`src/rtl/hl_rstseq_pkg.sv`:
```
// hl_rstseq_pkg
//  Shared definitions for the Hermes Lite reset sequencer.
//  State encodings are visible on the status register, so the numeric
//  values are fixed.
package hl_rstseq_pkg;

   localparam int STATE_W = 3;

   typedef enum logic [STATE_W-1:0] {
      ST_HOLD     = 3'd0,
      ST_LOCKWAIT = 3'd1,
      ST_RELEASE  = 3'd2,
      ST_RUN      = 3'd3,
      ST_FAULT    = 3'd4
   } rstseq_state_e;

endpackage

```
`src/rtl/hl_sync2.sv`:
```
// hl_sync2
//  Generic two-flop synchroniser with asynchronous active-low clear to 0.
// Ports
//  clk    in   destination clock
//  clr_n  in   asynchronous active-low clear
//  d      in   asynchronous input
//  q      out  synchronised output, two clk edges behind d
module hl_sync2 (
   input  logic clk,
   input  logic clr_n,
   input  logic d,
   output logic q
);

   logic meta_q;

   always_ff @(posedge clk or negedge clr_n) begin
      if (!clr_n) begin
         meta_q <= 1'b0;
         q      <= 1'b0;
      end else begin
         meta_q <= d;
         q      <= meta_q;
      end
   end

endmodule

```
`src/rtl/hl_reset_sequencer.sv`:
```
// hl_reset_sequencer
//  Power-on and recovery reset sequencer for the Hermes Lite core. Filters the
//  IF PLL lock, then releases NSTAGE active-low reset domains in order, spaced
//  STAGE_DLY cycles apart. Loss of lock, a software request or (optionally) a
//  watchdog expiry re-asserts every domain and restarts the sequence.
//  Optional feature macro: RSTSEQ_WDOG_EN (watchdog counter in RUN).
// Ports
//  rstclk       in   sequencer clock
//  extreset     in   asynchronous active-low reset
//  pll_locked   in   IF PLL lock, asynchronous
//  sw_rst       in   one-cycle re-sequence request
//  wdog_kick    in   watchdog kick pulse (ignored without RSTSEQ_WDOG_EN)
//  rst_n        out  per-domain active-low resets, bit 0 released first
//  seq_done     out  high while every domain is released
//  state        out  current FSM state
//  restart_cnt  out  saturating count of fault restarts
//
// state    | meaning
// HOLD     | one cycle after reset, all domains held
// LOCKWAIT | counting consecutive synchronised lock cycles
// RELEASE  | releasing domains one by one, STAGE_DLY apart
// RUN      | all domains released, watching for restart events
// FAULT    | one cycle with all domains re-asserted, then LOCKWAIT
module hl_reset_sequencer
   import hl_rstseq_pkg::*;
#(
   parameter int NSTAGE    = 4,
   parameter int STAGE_DLY = 4096,
   parameter int LOCK_FILT = 1024,
   parameter int CW        = 8,
   parameter int WDOG_CYC  = 65536
) (
   input  logic               rstclk,
   input  logic               extreset,
   input  logic               pll_locked,
   input  logic               sw_rst,
   input  logic               wdog_kick,
   output logic [NSTAGE-1:0]  rst_n,
   output logic               seq_done,
   output logic [STATE_W-1:0] state,
   output logic [CW-1:0]      restart_cnt
);

   localparam int FW = $clog2(LOCK_FILT + 1);
   localparam int DW = $clog2(STAGE_DLY + 1);
   localparam int SW = (NSTAGE > 1) ? $clog2(NSTAGE) : 1;

   logic lock_s;

   hl_sync2 u_lock_sync (
      .clk   (rstclk),
      .clr_n (extreset),
      .d     (pll_locked),
      .q     (lock_s)
   );

   rstseq_state_e     state_q, state_d;
   logic [NSTAGE-1:0] rst_n_q, rst_n_d;
   logic              seq_done_q, seq_done_d;
   logic [CW-1:0]     restart_q, restart_d;
   logic [FW-1:0]     filt_q, filt_d;
   logic [DW-1:0]     dly_q, dly_d;
   logic [SW-1:0]     stage_q, stage_d;
   logic              wdog_fault;
   logic              restart_evt;
   logic              counted_evt;

`ifdef RSTSEQ_WDOG_EN
   localparam int WW = $clog2(WDOG_CYC + 1);
   logic [WW-1:0] wdog_q, wdog_d;

   assign wdog_fault = (state_q == ST_RUN) && (wdog_q == WW'(WDOG_CYC));

   always_ff @(posedge rstclk or negedge extreset) begin
      if (!extreset) wdog_q <= '0;
      else           wdog_q <= wdog_d;
   end
`else
   logic unused_wdog;
   assign unused_wdog = wdog_kick ^ (WDOG_CYC == 0);
   assign wdog_fault  = 1'b0;
`endif

   // sw_rst alone restarts without counting; any lock or watchdog fault in
   // the same cycle makes it a single counted fault.
   assign restart_evt = ~lock_s | sw_rst | wdog_fault;
   assign counted_evt = ~lock_s | wdog_fault;

   always_comb begin
      state_d    = state_q;
      rst_n_d    = rst_n_q;
      seq_done_d = seq_done_q;
      restart_d  = restart_q;
      filt_d     = filt_q;
      dly_d      = dly_q;
      stage_d    = stage_q;
`ifdef RSTSEQ_WDOG_EN
      wdog_d     = wdog_q;
`endif
      case (state_q)
         ST_HOLD: begin
            state_d = ST_LOCKWAIT;
            filt_d  = '0;
         end
         ST_LOCKWAIT: begin
            if (filt_q == FW'(LOCK_FILT)) begin
               state_d = ST_RELEASE;
               stage_d = '0;
               dly_d   = '0;
            end else if (lock_s) begin
               filt_d = filt_q + 1'b1;
            end else begin
               filt_d = '0;
            end
         end
         ST_RELEASE, ST_RUN: begin
            if (restart_evt) begin
               state_d    = ST_FAULT;
               rst_n_d    = '0;
               seq_done_d = 1'b0;
               if (counted_evt && (restart_q != {CW{1'b1}}))
                  restart_d = restart_q + 1'b1;
            end else if (state_q == ST_RELEASE) begin
               // dly_q counts 0..STAGE_DLY-1, so each release lands exactly
               // STAGE_DLY edges after the previous one.
               if (dly_q == DW'(STAGE_DLY - 1)) begin
                  rst_n_d[stage_q] = 1'b1;
                  dly_d            = '0;
                  if (stage_q == SW'(NSTAGE - 1)) begin
                     state_d    = ST_RUN;
                     seq_done_d = 1'b1;
`ifdef RSTSEQ_WDOG_EN
                     wdog_d     = '0;
`endif
                  end else begin
                     stage_d = stage_q + 1'b1;
                  end
               end else begin
                  dly_d = dly_q + 1'b1;
               end
            end else begin
`ifdef RSTSEQ_WDOG_EN
               wdog_d = wdog_kick ? '0 : wdog_q + 1'b1;
`endif
            end
         end
         ST_FAULT: begin
            state_d = ST_LOCKWAIT;
            filt_d  = '0;
         end
         default: begin
            state_d    = ST_HOLD;
            rst_n_d    = '0;
            seq_done_d = 1'b0;
         end
      endcase
   end

   always_ff @(posedge rstclk or negedge extreset) begin
      if (!extreset) begin
         state_q    <= ST_HOLD;
         rst_n_q    <= '0;
         seq_done_q <= 1'b0;
         restart_q  <= '0;
         filt_q     <= '0;
         dly_q      <= '0;
         stage_q    <= '0;
      end else begin
         state_q    <= state_d;
         rst_n_q    <= rst_n_d;
         seq_done_q <= seq_done_d;
         restart_q  <= restart_d;
         filt_q     <= filt_d;
         dly_q      <= dly_d;
         stage_q    <= stage_d;
      end
   end

   assign rst_n       = rst_n_q;
   assign seq_done    = seq_done_q;
   assign state       = state_q;
   assign restart_cnt = restart_q;

endmodule

```
`config.mk`:
```
export PLATFORM = ihp-sg13g2
export DESIGN_NAME = hl_reset_sequencer
export DESIGN_NICKNAME = d
export VERILOG_FILES = /design/src/rtl/hl_rstseq_pkg.sv /design/src/rtl/hl_sync2.sv /design/src/rtl/hl_reset_sequencer.sv
export SDC_FILE = /design/constraint.sdc
export NUM_CORES = 1
export LEC_CHECK = 0
export BUFFER_PORTS_ARGS = -buffer_cell sg13g2_buf_2
export CORE_UTILIZATION = 59
export CTS_CLUSTER_DIAMETER = 150
export DETAILED_ROUTE_END_ITERATION = 12
export PLACE_DENSITY_LB_ADDON = 0.12
export SYNTH_ARGS = -nofsm -noshare
export SYNTH_HDL_FRONTEND = slang
export SYNTH_SLANG_ARGS = --single-unit
```
`constraint.sdc`:
```
create_clock -name rstclk -period 1.55 [get_ports rstclk]
set_clock_uncertainty 0.2 [all_clocks]
set_input_delay 0.155 -clock rstclk [delete_from_list [all_inputs] [get_ports rstclk]]
set_output_delay 0.155 -clock rstclk [all_outputs]
set_load 0.05 [all_outputs]
```
# Yosys cells after proc, flatten, opt, wreduce, memory -nomap -nowiden
# Index checks and enable logic that the tools add are counted.
[totals]
reg_bits = 44
in_bits = 5
output_inout_bits = 16
elab_cells = 82
[op_classes]
n_addsub = 4
order_cmp = 2
eq_ne = 17
muxes = 31
n_bitwise = 4
n_reduce_logical = 15
[ops]
columns = ["cell", "n"]
rows = [
  ["$mux W13", 4],
  ["$pmux W13 S2", 1],
  ["$mux W11", 2],
  ["$pmux W11 S2", 1],
  ["$mux W3", 5],
  ["$add A13 B1 Y13 const B", 1],
  ["$eq A13 B12 Y1 const B", 1],
  ["$mux W4", 3],
  ["$ne A2 B2 Y1 const B", 6],
  ["$reduce_and A4 Y1", 3],
  ["$add A11 B1 Y11 const B", 1],
  ["$eq A11 B11 Y1 const B", 1],
  ["$mux W2", 5],
  ["$ne A3 B3 Y1 const B", 3],
  ["$pmux W3 S3", 1],
  ["$add A8 B1 Y8 const B", 1],
  ["$ne A8 B8 Y1 const B", 1],
  ["$pmux W4 S2", 1],
  ["$eq A3 B2 Y1 const B", 2],
  ["$reduce_and A3 Y1", 2],
  ["$reduce_and A6 Y1", 1],
  ["$mux W1", 5],
  ["$or A4 B4 Y4", 1],
  ["$pmux W2 S2", 1],
  ["other kinds (16)", 20],
]

# Logic depth before layout (Yosys ltp)
# Gate-level depths: netlist of the first run.
[depth]
word_depth = 9
ltp_mapped = 7
depth_no_buf = 5

# Cells and area by module
# A second synthesis of the first run with hierarchy kept.
[unflattened]
hier_cells = 237
hier_area_um2 = 4036.9
[modules_own_cells]
columns = ["mod", "n_inst", "cells_per_inst", "area_per_inst_um2", "seq_area_each_um2"]
rows = [
  ["hl_reset_sequencer", 1, 235, 3938.9, 2057.5],
  ["hl_sync2", 1, 2, 98.0, 98.0],
]

# Worst setup path after synthesis of the first run
# OpenSTA, ideal clock, no wires.
[synth_timing]
path_type = "reg-to-reg"
from = "register state_q[1] (netlist: state[1])"
to = "register dly_q[3]"
setup_time_ps = 120
t_arrival_ps = 1099
t_required_ps = 1230
slack_ps = 131
path_stages_with_launch = 8
n_path_buf = 2
period_less_slack_ps = 1419
path_cell_list = "dfrbpq_1 > buf_4 > nand2b_1 > nor3_1 > a21oi_2 > buf_4 > or4_2 > nand3_1"
[synth_between]
elab_chain_cells = 4
elab_cells_between_ends = 10
cone_classes = "eq/ne: 6; mux: 1; reduce/logical: 3"
[synth_lines]
columns = ["item", "line", "rtl"]
rows = [
  ["from (decl)", "hl_reset_sequencer.sv:57", "rstseq_state_e state_q, state_d;"],
  ["from (signal assigned)", "hl_reset_sequencer.sv:169", "state_q <= state_d;"],
  ["$eq A3 B2 Y1, on equally long branches", "hl_reset_sequencer.sv:100, hl_reset_sequencer.sv:123", ""],
  ["$reduce_or A2 Y1", "hl_reset_sequencer.sv:100", "case (state_q)"],
  ["$ne A2 B2 Y1 (no line) / $reduce_bool A2 Y1 (equally long branches)", "--", ""],
  ["$reduce_and A4 Y1 (no line)", "--", ""],
  ["to (signal assigned)", "hl_reset_sequencer.sv:174", "dly_q <= dly_d;"],
  ["to (decl)", "hl_reset_sequencer.sv:62", "logic [DW-1:0] dly_q, dly_d;"],
]
# Several ways; a longest one is shown, not always the timed one.
# A chain may end at the register's enable or synchronous reset.

# Final worst setup path of the first run
[layout_timing]
from = "input sw_rst"
to = "register dly_q[2]"
[layout_between]
elab_chain_cells = 3
[layout_lines]
columns = ["item", "line", "rtl"]
rows = [
  ["from (decl)", "hl_reset_sequencer.sv:36", "input logic sw_rst,"],
  ["$or A1 B1 Y1", "hl_reset_sequencer.sv:86", "assign restart_evt = ~lock_s | sw_rst | wdog_fault;"],
  ["$ne A2 B2 Y1 (no line)", "--", ""],
  ["$reduce_and A4 Y1 (no line)", "--", ""],
]
# No other way between the ends.

==> flow_summary_export.csv, run 1 <==
group,metric,value,unit
die,die-area,0.0140,mm²
clock_tree,h-tree-depth,3,
clock_tree,cts_root_buffer,"buf_4",
final_layout,layout-drive-gt1-share,13.3,%
critical_path,cpPeakStageDelay,360,ps
power_and_ir_drop,pwr-share-seq,74.4,%
hold_path,hold_path_depth,0,
power_and_ir_drop,p_sw,278,µW
place,io_buffers,19,
drt,drt-total-wl,6100,µm
die,core_area,0.00659,mm²
timing,fin_tns_setup,0,ps
yosys,syn_inst,246,
final_layout,final_common_cell,"dfrbpq_1",
power_and_ir_drop,ir_worst_vdd,0.00231,V
drt,routedWlPerCell,20.3,µm
final_layout,fillerInstances,308,
power_and_ir_drop,p_clk_share,23.3,%
grt,grt_pass1_wl,10200,µm
power_and_ir_drop,power.density,437,mW/mm²
yosys,synth_area_per_cell,16.7,µm²
drt,ant_nets,0,
critical_path,path_cells,"dlygate4sd3_1 > buf_2 > nand2b_1 > nor3_1 > a21oi_2 > buf_1 > or4_2 > nand3_1",
drt,vias,1823,
hold_path,min_to,"u_lock_sync.q$_DFF_PN0_",
critical_path,reg2reg_from,"filt_q[2]$_DFFE_PN0P_",
critical_path,cp.arrival,1360,ps
critical_path,required,1460,ps
timing,slew_viol_final,0,
drt,drcViolationCount,0,
critical_path,crit_fanout,7,
yosys,ys_seq_area_share,52.5,%
power_and_ir_drop,comb_power_share,2.3,%
drt,dr.pass1.iters,4,
yosys,yosys.area.top_type_share,52.5,%
power_and_ir_drop,switching_share,13.8,%
timing,timing.final.crit_share,93.1,%
clock_tree,cts-buffers-inserted,9,
clock_tree,clockBufferDepth,2,
timing,slew-limit-headroom,87.3,%
run,cap_violations,0,
final_layout,syn_to_final_growth,11.9,%
timing,post-route-min-period,1440,ps
clock_tree,clkSinkCount,44,
timing,hold_slack,-0.546,ps
die,ios,21,
clock_tree,tritoncts,"done",
critical_path,r2r_cells,6,
critical_path,path_buf_inv,3,
critical_path,reg2reg_slack,110,ps
final_layout,n_antenna_cell,0,
final_layout,final_cell_mix,"dfrbpq_1, nand3_1, nand2_1, nor2_1",
power_and_ir_drop,leakage,0.148,µW
timing,max_freq,0.693,GHz
clock_tree,clk_pin_slew_worst_paths,40,ps
final_layout,fin_area,0.00460,mm²
grt,grt.total_usage,6.42,%
drt,drt_iter0_markers,76,
yosys,synth-seq-cells,44,
critical_path,crit_type,"in2reg",
yosys,yosys_warnings,1,
place,dp_hpwl,4630,µm
timing,tightest_slew,318,ps
critical_path,startpoint_type,"input port",
yosys,synth_cell_types,31,
grt,grt_pass1_vias,1843,
clock_tree,clk_latency,230,ps
critical_path,r2r_end,"dly_q[2]$_DFFE_PN0P_",
outcome,status,"finished with violations",
drt,viasPerCell,6.08,
place,post_dp_cell_area,0.00438,mm²
hold_path,hp-start,"u_lock_sync.meta_q$_DFF_PN0_",
yosys,netlist.top_cell.by_area,"dfrbpq_1",
hold_path,hold_class,"reg2reg",
power_and_ir_drop,internal_power,1730,µW
yosys,syn-num-nets,251,
die,die_w,118,µm
die,num_rows,21,
critical_path,critPathSlowestCell,"dlygate4sd3_1",
grt,grt_max_degree,9,
die,start_util,62.3,%
yosys,synthTopCellsByArea,"dfrbpq_1, nand3_1, nand2_1, nor2_1, xnor2_1",
timing,setup_viol,0,
place,place_congestion,0.446,
outcome,violations,"negative hold slack",
die,tap_cells,0,
critical_path,endpoint_kind,"flip-flop",
yosys,synth_area,0.00411,mm²
critical_path,crit_family,"buffers and inverters",
final_layout,nNetsFinal,303,
timing,hold_viol_final,1,
die,die_height,118,µm
timing,drv_fanout,0,
timing,rsz0062_at_grt,"no",
grt,antenna_found_initial,0,
grt,grt_overflow,0,
-- per-layer routing --
metal / track usage (%) / vias up / wire (µm)
Metal5: 0 / - / 33
Metal4: 0 / 2 / 75
Metal3: 10.2 / 26 / 2720
Metal2: 16.2 / 806 / 3270
Metal1: - / 989 / -
-- flip-flops by register name (all words and copies together), names as in the netlist --
name,cells
rst_n,4
seq_done,1
u_lock_sync.q,1
state,3
dly_q,13
restart_cnt,8
stage_q,2
filt_q,11
u_lock_sync.meta_q,1
-- repair_timing --
action                                  CTS  global route
hold endpoints to repair                  5             0
gates resized for setup                   0             1
setup buffers                             0             1
endpoints found under the setup margin    0             2
hold buffers                              3             0
-- stage by stage --
stage	cells	util (%)	hold WS (ps)	setup slack, ps	total power [µW]
finish	300	69.7	-0.546	107	2010
detailed placement	283	66.4	-13.9	134	1560
global route	300	69.7	9.68	34.1	2080
floorplan	246	-	-16.4	131	1530
global placement	283	66.4	-15.1	145	1560
CTS	299	69.5	2.72	119	2020
-- how the worst max path moves through the flow --
stage / start / endpoint / depth (start not counted) / slack (ps)
after floorplan: state[1]$_DFFE_PN0P_ / dly_q[3]$_DFFE_PN0P_ / 7 / 130
after global placement: filt_q[2]$_DFFE_PN0P_ / dly_q[1]$_DFFE_PN0P_ / 7 / 140
after detailed placement: restart_cnt[0]$_DFFE_PN0P_ / restart_cnt[2]$_DFFE_PN0P_ / 5 / 130
after CTS: restart_cnt[0]$_DFFE_PN0P_ / restart_cnt[2]$_DFFE_PN0P_ / 5 / 120
after global routing: dly_q[0]$_DFFE_PN0P_ / dly_q[7]$_DFFE_PN0P_ / 6 / 30
final: sw_rst / dly_q[2]$_DFFE_PN0P_ / 8 / 110
-- synth_stat cells --
master and number:
dfrbpq_1 44, nand3_1 32, nand2_1 24, nor2_1 24
inv_1 14, a21oi_1 12, nor3_1 10, nand4_1 9
xnor2_1 9, nor2b_1 8, o21ai_1 8, nand2b_1 7
and2_1 6, or4_1 6, xor2_1 6, a21o_1 3
buf_1 3, nand3b_1 3, a22oi_1 2, buf_4 2
buf_8 2, nor4_2 2, or4_2 2, a21oi_2 1
and3_1 1, and4_1 1, buf_2 1, nor4_1 1
or2_1 1, or3_1 1, or3_2 1
-- logic make-up after synthesis --
group,share of synthesized area (%)
simple gates,31.5
buf+inv,4.46
compound gates,6.23
xor+xnor,5.30
flops,52.5
-- final cells by class --
type | instances | area [µm²] | area share, %
repair buffers | 49 | 437 | 9.51
clock inverters | 4 | 21.8 | 0.474
clock buffers | 9 | 131 | 2.84
flip-flops and latches | 44 | 2160 | 46.9
multi-input cells | 180 | 1770 | 38.6
inverters | 14 | 76.2 | 1.66
-- power by group through the flow --
stage	logic (µW)	registers, µW	clock network [µW]
floorplan	13.3	1520	0
finish	46.1	1500	469
global placement	41.8	1510	0
detailed placement	42.3	1510	0
global route	51.0	1490	531
CTS	46.8	1500	482
Note: power is estimated with default switching activity, not from simulation.
==> inputs of run 2 (changes only) <==
--- a/config.mk
+++ b/config.mk
@@ -6,10 +6,12 @@
 export NUM_CORES = 1
 export LEC_CHECK = 0
 export BUFFER_PORTS_ARGS = -buffer_cell sg13g2_buf_2
-export CORE_UTILIZATION = 59
+export CORE_UTILIZATION = 45
 export CTS_CLUSTER_DIAMETER = 150
+export CTS_CLUSTER_SIZE = 4
 export DETAILED_ROUTE_END_ITERATION = 12
 export PLACE_DENSITY_LB_ADDON = 0.12
+export RECOVER_POWER = 100
 export SYNTH_ARGS = -nofsm -noshare
 export SYNTH_HDL_FRONTEND = slang
 export SYNTH_SLANG_ARGS = --single-unit
==> run 2 against run 1 <==
The run still ends with negative hold slack unresolved; wire length grew 4.2%; critical path depth shrank 2; sequential share of layout area grew 0.62 points; hold slack is essentially flat; sequential cell count is the same; via count grew 0.44%; first-iteration DRC count grew 25%; die area grew 21%; cell count shrank 0.33%; largest power group unchanged; non-clock buffer count shrank 1; global-route usage shrank 1.1 points; maximum frequency grew 0.47%.
==> flow_summary_export.csv, run 2 (synthesis results as in run 1) <==
group,metric,value,unit
hold_path,min_to,"u_lock_sync.q$_DFF_PN0_",
drt,dr.pass1.iters,4,
critical_path,required,1460,ps
critical_path,crit_type,"reg2reg",
final_layout,nNetsFinal,302,
clock_tree,cts-buffers-inserted,9,
critical_path,endpoint_kind,"flip-flop",
drt,viasPerCell,6.12,
die,die_height,131,µm
place,dp_hpwl,4840,µm
critical_path,path_buf_inv,1,
power_and_ir_drop,leakage,0.273,µW
clock_tree,clk_pin_slew_worst_paths,40,ps
final_layout,top_register,"dly_q",
power_and_ir_drop,power.density,442,mW/mm²
timing,setup_viol,0,
clock_tree,cts_root_buffer,"buf_4",
critical_path,cpPeakStageDelay,260,ps
timing,max_freq,0.696,GHz
critical_path,r2r_cells,6,
final_layout,layout-drive-gt1-share,6.35,%
final_layout,fin_area,0.00454,mm²
clock_tree,clkSinkCount,44,
critical_path,cp.arrival,1350,ps
final_layout,final_cell_mix,"buf_1, dfrbpq_1, nand3_1",
timing,fin_tns_setup,0,ps
critical_path,crit_family,"simple AND/OR/NAND/NOR gates",
critical_path,path_cells,"nor4_2 > and4_2 > a21oi_2 > buf_1 > or4_2 > nand3_1",
grt,grt_pass1_vias,1853,
timing,slew_viol_final,0,
place,post_dp_cell_area,0.00437,mm²
die,core_area,0.00862,mm²
outcome,violations,"negative hold slack",
grt,grt_overflow,0,
drt,vias,1831,
timing,tightest_slew,287,ps
drt,routedWlPerCell,21.3,µm
timing,post-route-min-period,1440,ps
critical_path,reg2reg_from,"filt_q[0]$_DFFE_PN0P_",
timing,drv_fanout,0,
timing,rsz0062_at_grt,"no",
hold_path,hold_class,"reg2reg",
critical_path,crit_fanout,8,
clock_tree,clockBufferDepth,2,
clock_tree,h-tree-depth,3,
timing,slew-limit-headroom,88.6,%
place,place_congestion,0.479,
place,io_buffers,19,
grt,grt_pass1_wl,10600,µm
drt,ant_nets,0,
grt,antenna_found_initial,0,
final_layout,n_antenna_cell,0,
drt,drt_iter0_markers,95,
clock_tree,tritoncts,"done",
die,num_rows,24,
hold_path,hp-start,"u_lock_sync.meta_q$_DFF_PN0_",
die,die_w,131,µm
final_layout,largest_register_ffs,13,
critical_path,critPathSlowestCell,"and4_2",
die,die-area,0.0170,mm²
critical_path,r2r_end,"dly_q[2]$_DFFE_PN0P_",
die,ios,21,
drt,drt-total-wl,6360,µm
outcome,status,"finished with violations",
critical_path,startpoint_type,"flip-flop",
clock_tree,cts_setup_buffers,0,
timing,hold_slack,-0.491,ps
grt,grt_max_degree,9,
hold_path,hold_path_depth,0,
grt,grt.total_usage,5.34,%
clock_tree,clk_latency,230,ps
timing,hold_viol_final,1,
run,cap_violations,0,
timing,timing.final.crit_share,92.7,%
power_and_ir_drop,ir_worst_vdd,0.00350,V
final_layout,final_common_cell,"buf_1",
final_layout,syn_to_final_growth,10.5,%
die,start_util,47.6,%
die,tap_cells,0,
drt,drcViolationCount,0,
critical_path,reg2reg_slack,110,ps
run 2: worst max path at each step:
stage                                startpoint               endpoint  slack (ps)  cells after the start
final                     filt_q[0]$_DFFE_PN0P_   dly_q[2]$_DFFE_PN0P_         110                      6
after global routing       dly_q[2]$_DFFE_PN0P_   dly_q[7]$_DFFE_PN0P_           4                      6
after CTS                  dly_q[1]$_DFFE_PN0P_  dly_q[11]$_DFFE_PN0P_          90                      6
after detailed placement   dly_q[1]$_DFFE_PN0P_  dly_q[11]$_DFFE_PN0P_         100                      6
after global placement    filt_q[0]$_DFFE_PN0P_   dly_q[3]$_DFFE_PN0P_         120                      6
after floorplan            state[1]$_DFFE_PN0P_   dly_q[3]$_DFFE_PN0P_         130                      7
run 2: through the flow:
step	hold WS, ps	power, µW	worst slack (ps)	utilization (%)	instances
6_report	-0.491	2000	113	52.6	299
5_1_grt	5.29	2070	4.34	52.6	299
4_1_cts	2.71	2020	87.6	52.8	299
3_5_place_dp	-11.7	1560	104	50.7	284
3_3_place_gp	-15.5	1560	122	50.7	284
2_1_floorplan	-16.4	1530	131	-	246
run 2: what timing repair did:
action,4_1_cts,5_1_grt
endpoints found under the setup margin,0,6
hold buffers,2,0
endpoints found under the hold margin,3,0
resized for setup,0,3
run 2: metal layers:
layer   vias up  GRT usage [%]  routed length [µm]  part of all wire [%]
Metal5        -              0                   0                     0
Metal2      815           12.7                3150                    49
Metal1      992              -                   -                     -
Metal4        0              0                 118                   1.9
Metal3       24           9.10                3090                    49
run 2: final cells by class:
| class | instances | area, µm² |
|---|---|---|
| Clock inverter | 4 | 21.8 |
| Clock buffer | 9 | 131 |
| Timing Repair Buffer | 48 | 368 |
| Sequential cell | 44 | 2160 |
| Multi-Input combinational cell | 180 | 1780 |
| Fill cell | 495 | 4090 |
| Inverter | 14 | 76.2 |
run 2: power by group:
part | internal [µW] | switching (µW)
logic | 16.4 | 26.7
clock network | 221 | 243
registers | 1490 | 3.92
total | 1730 | 274
run 2: worst register-to-register path: stages, from the launching register on:
cell and delay (ps):
dfrbpq_1 200, nor4_2 160, and4_2 260, a21oi_2 80
buf_1 140, or4_2 220, nand3_1 50
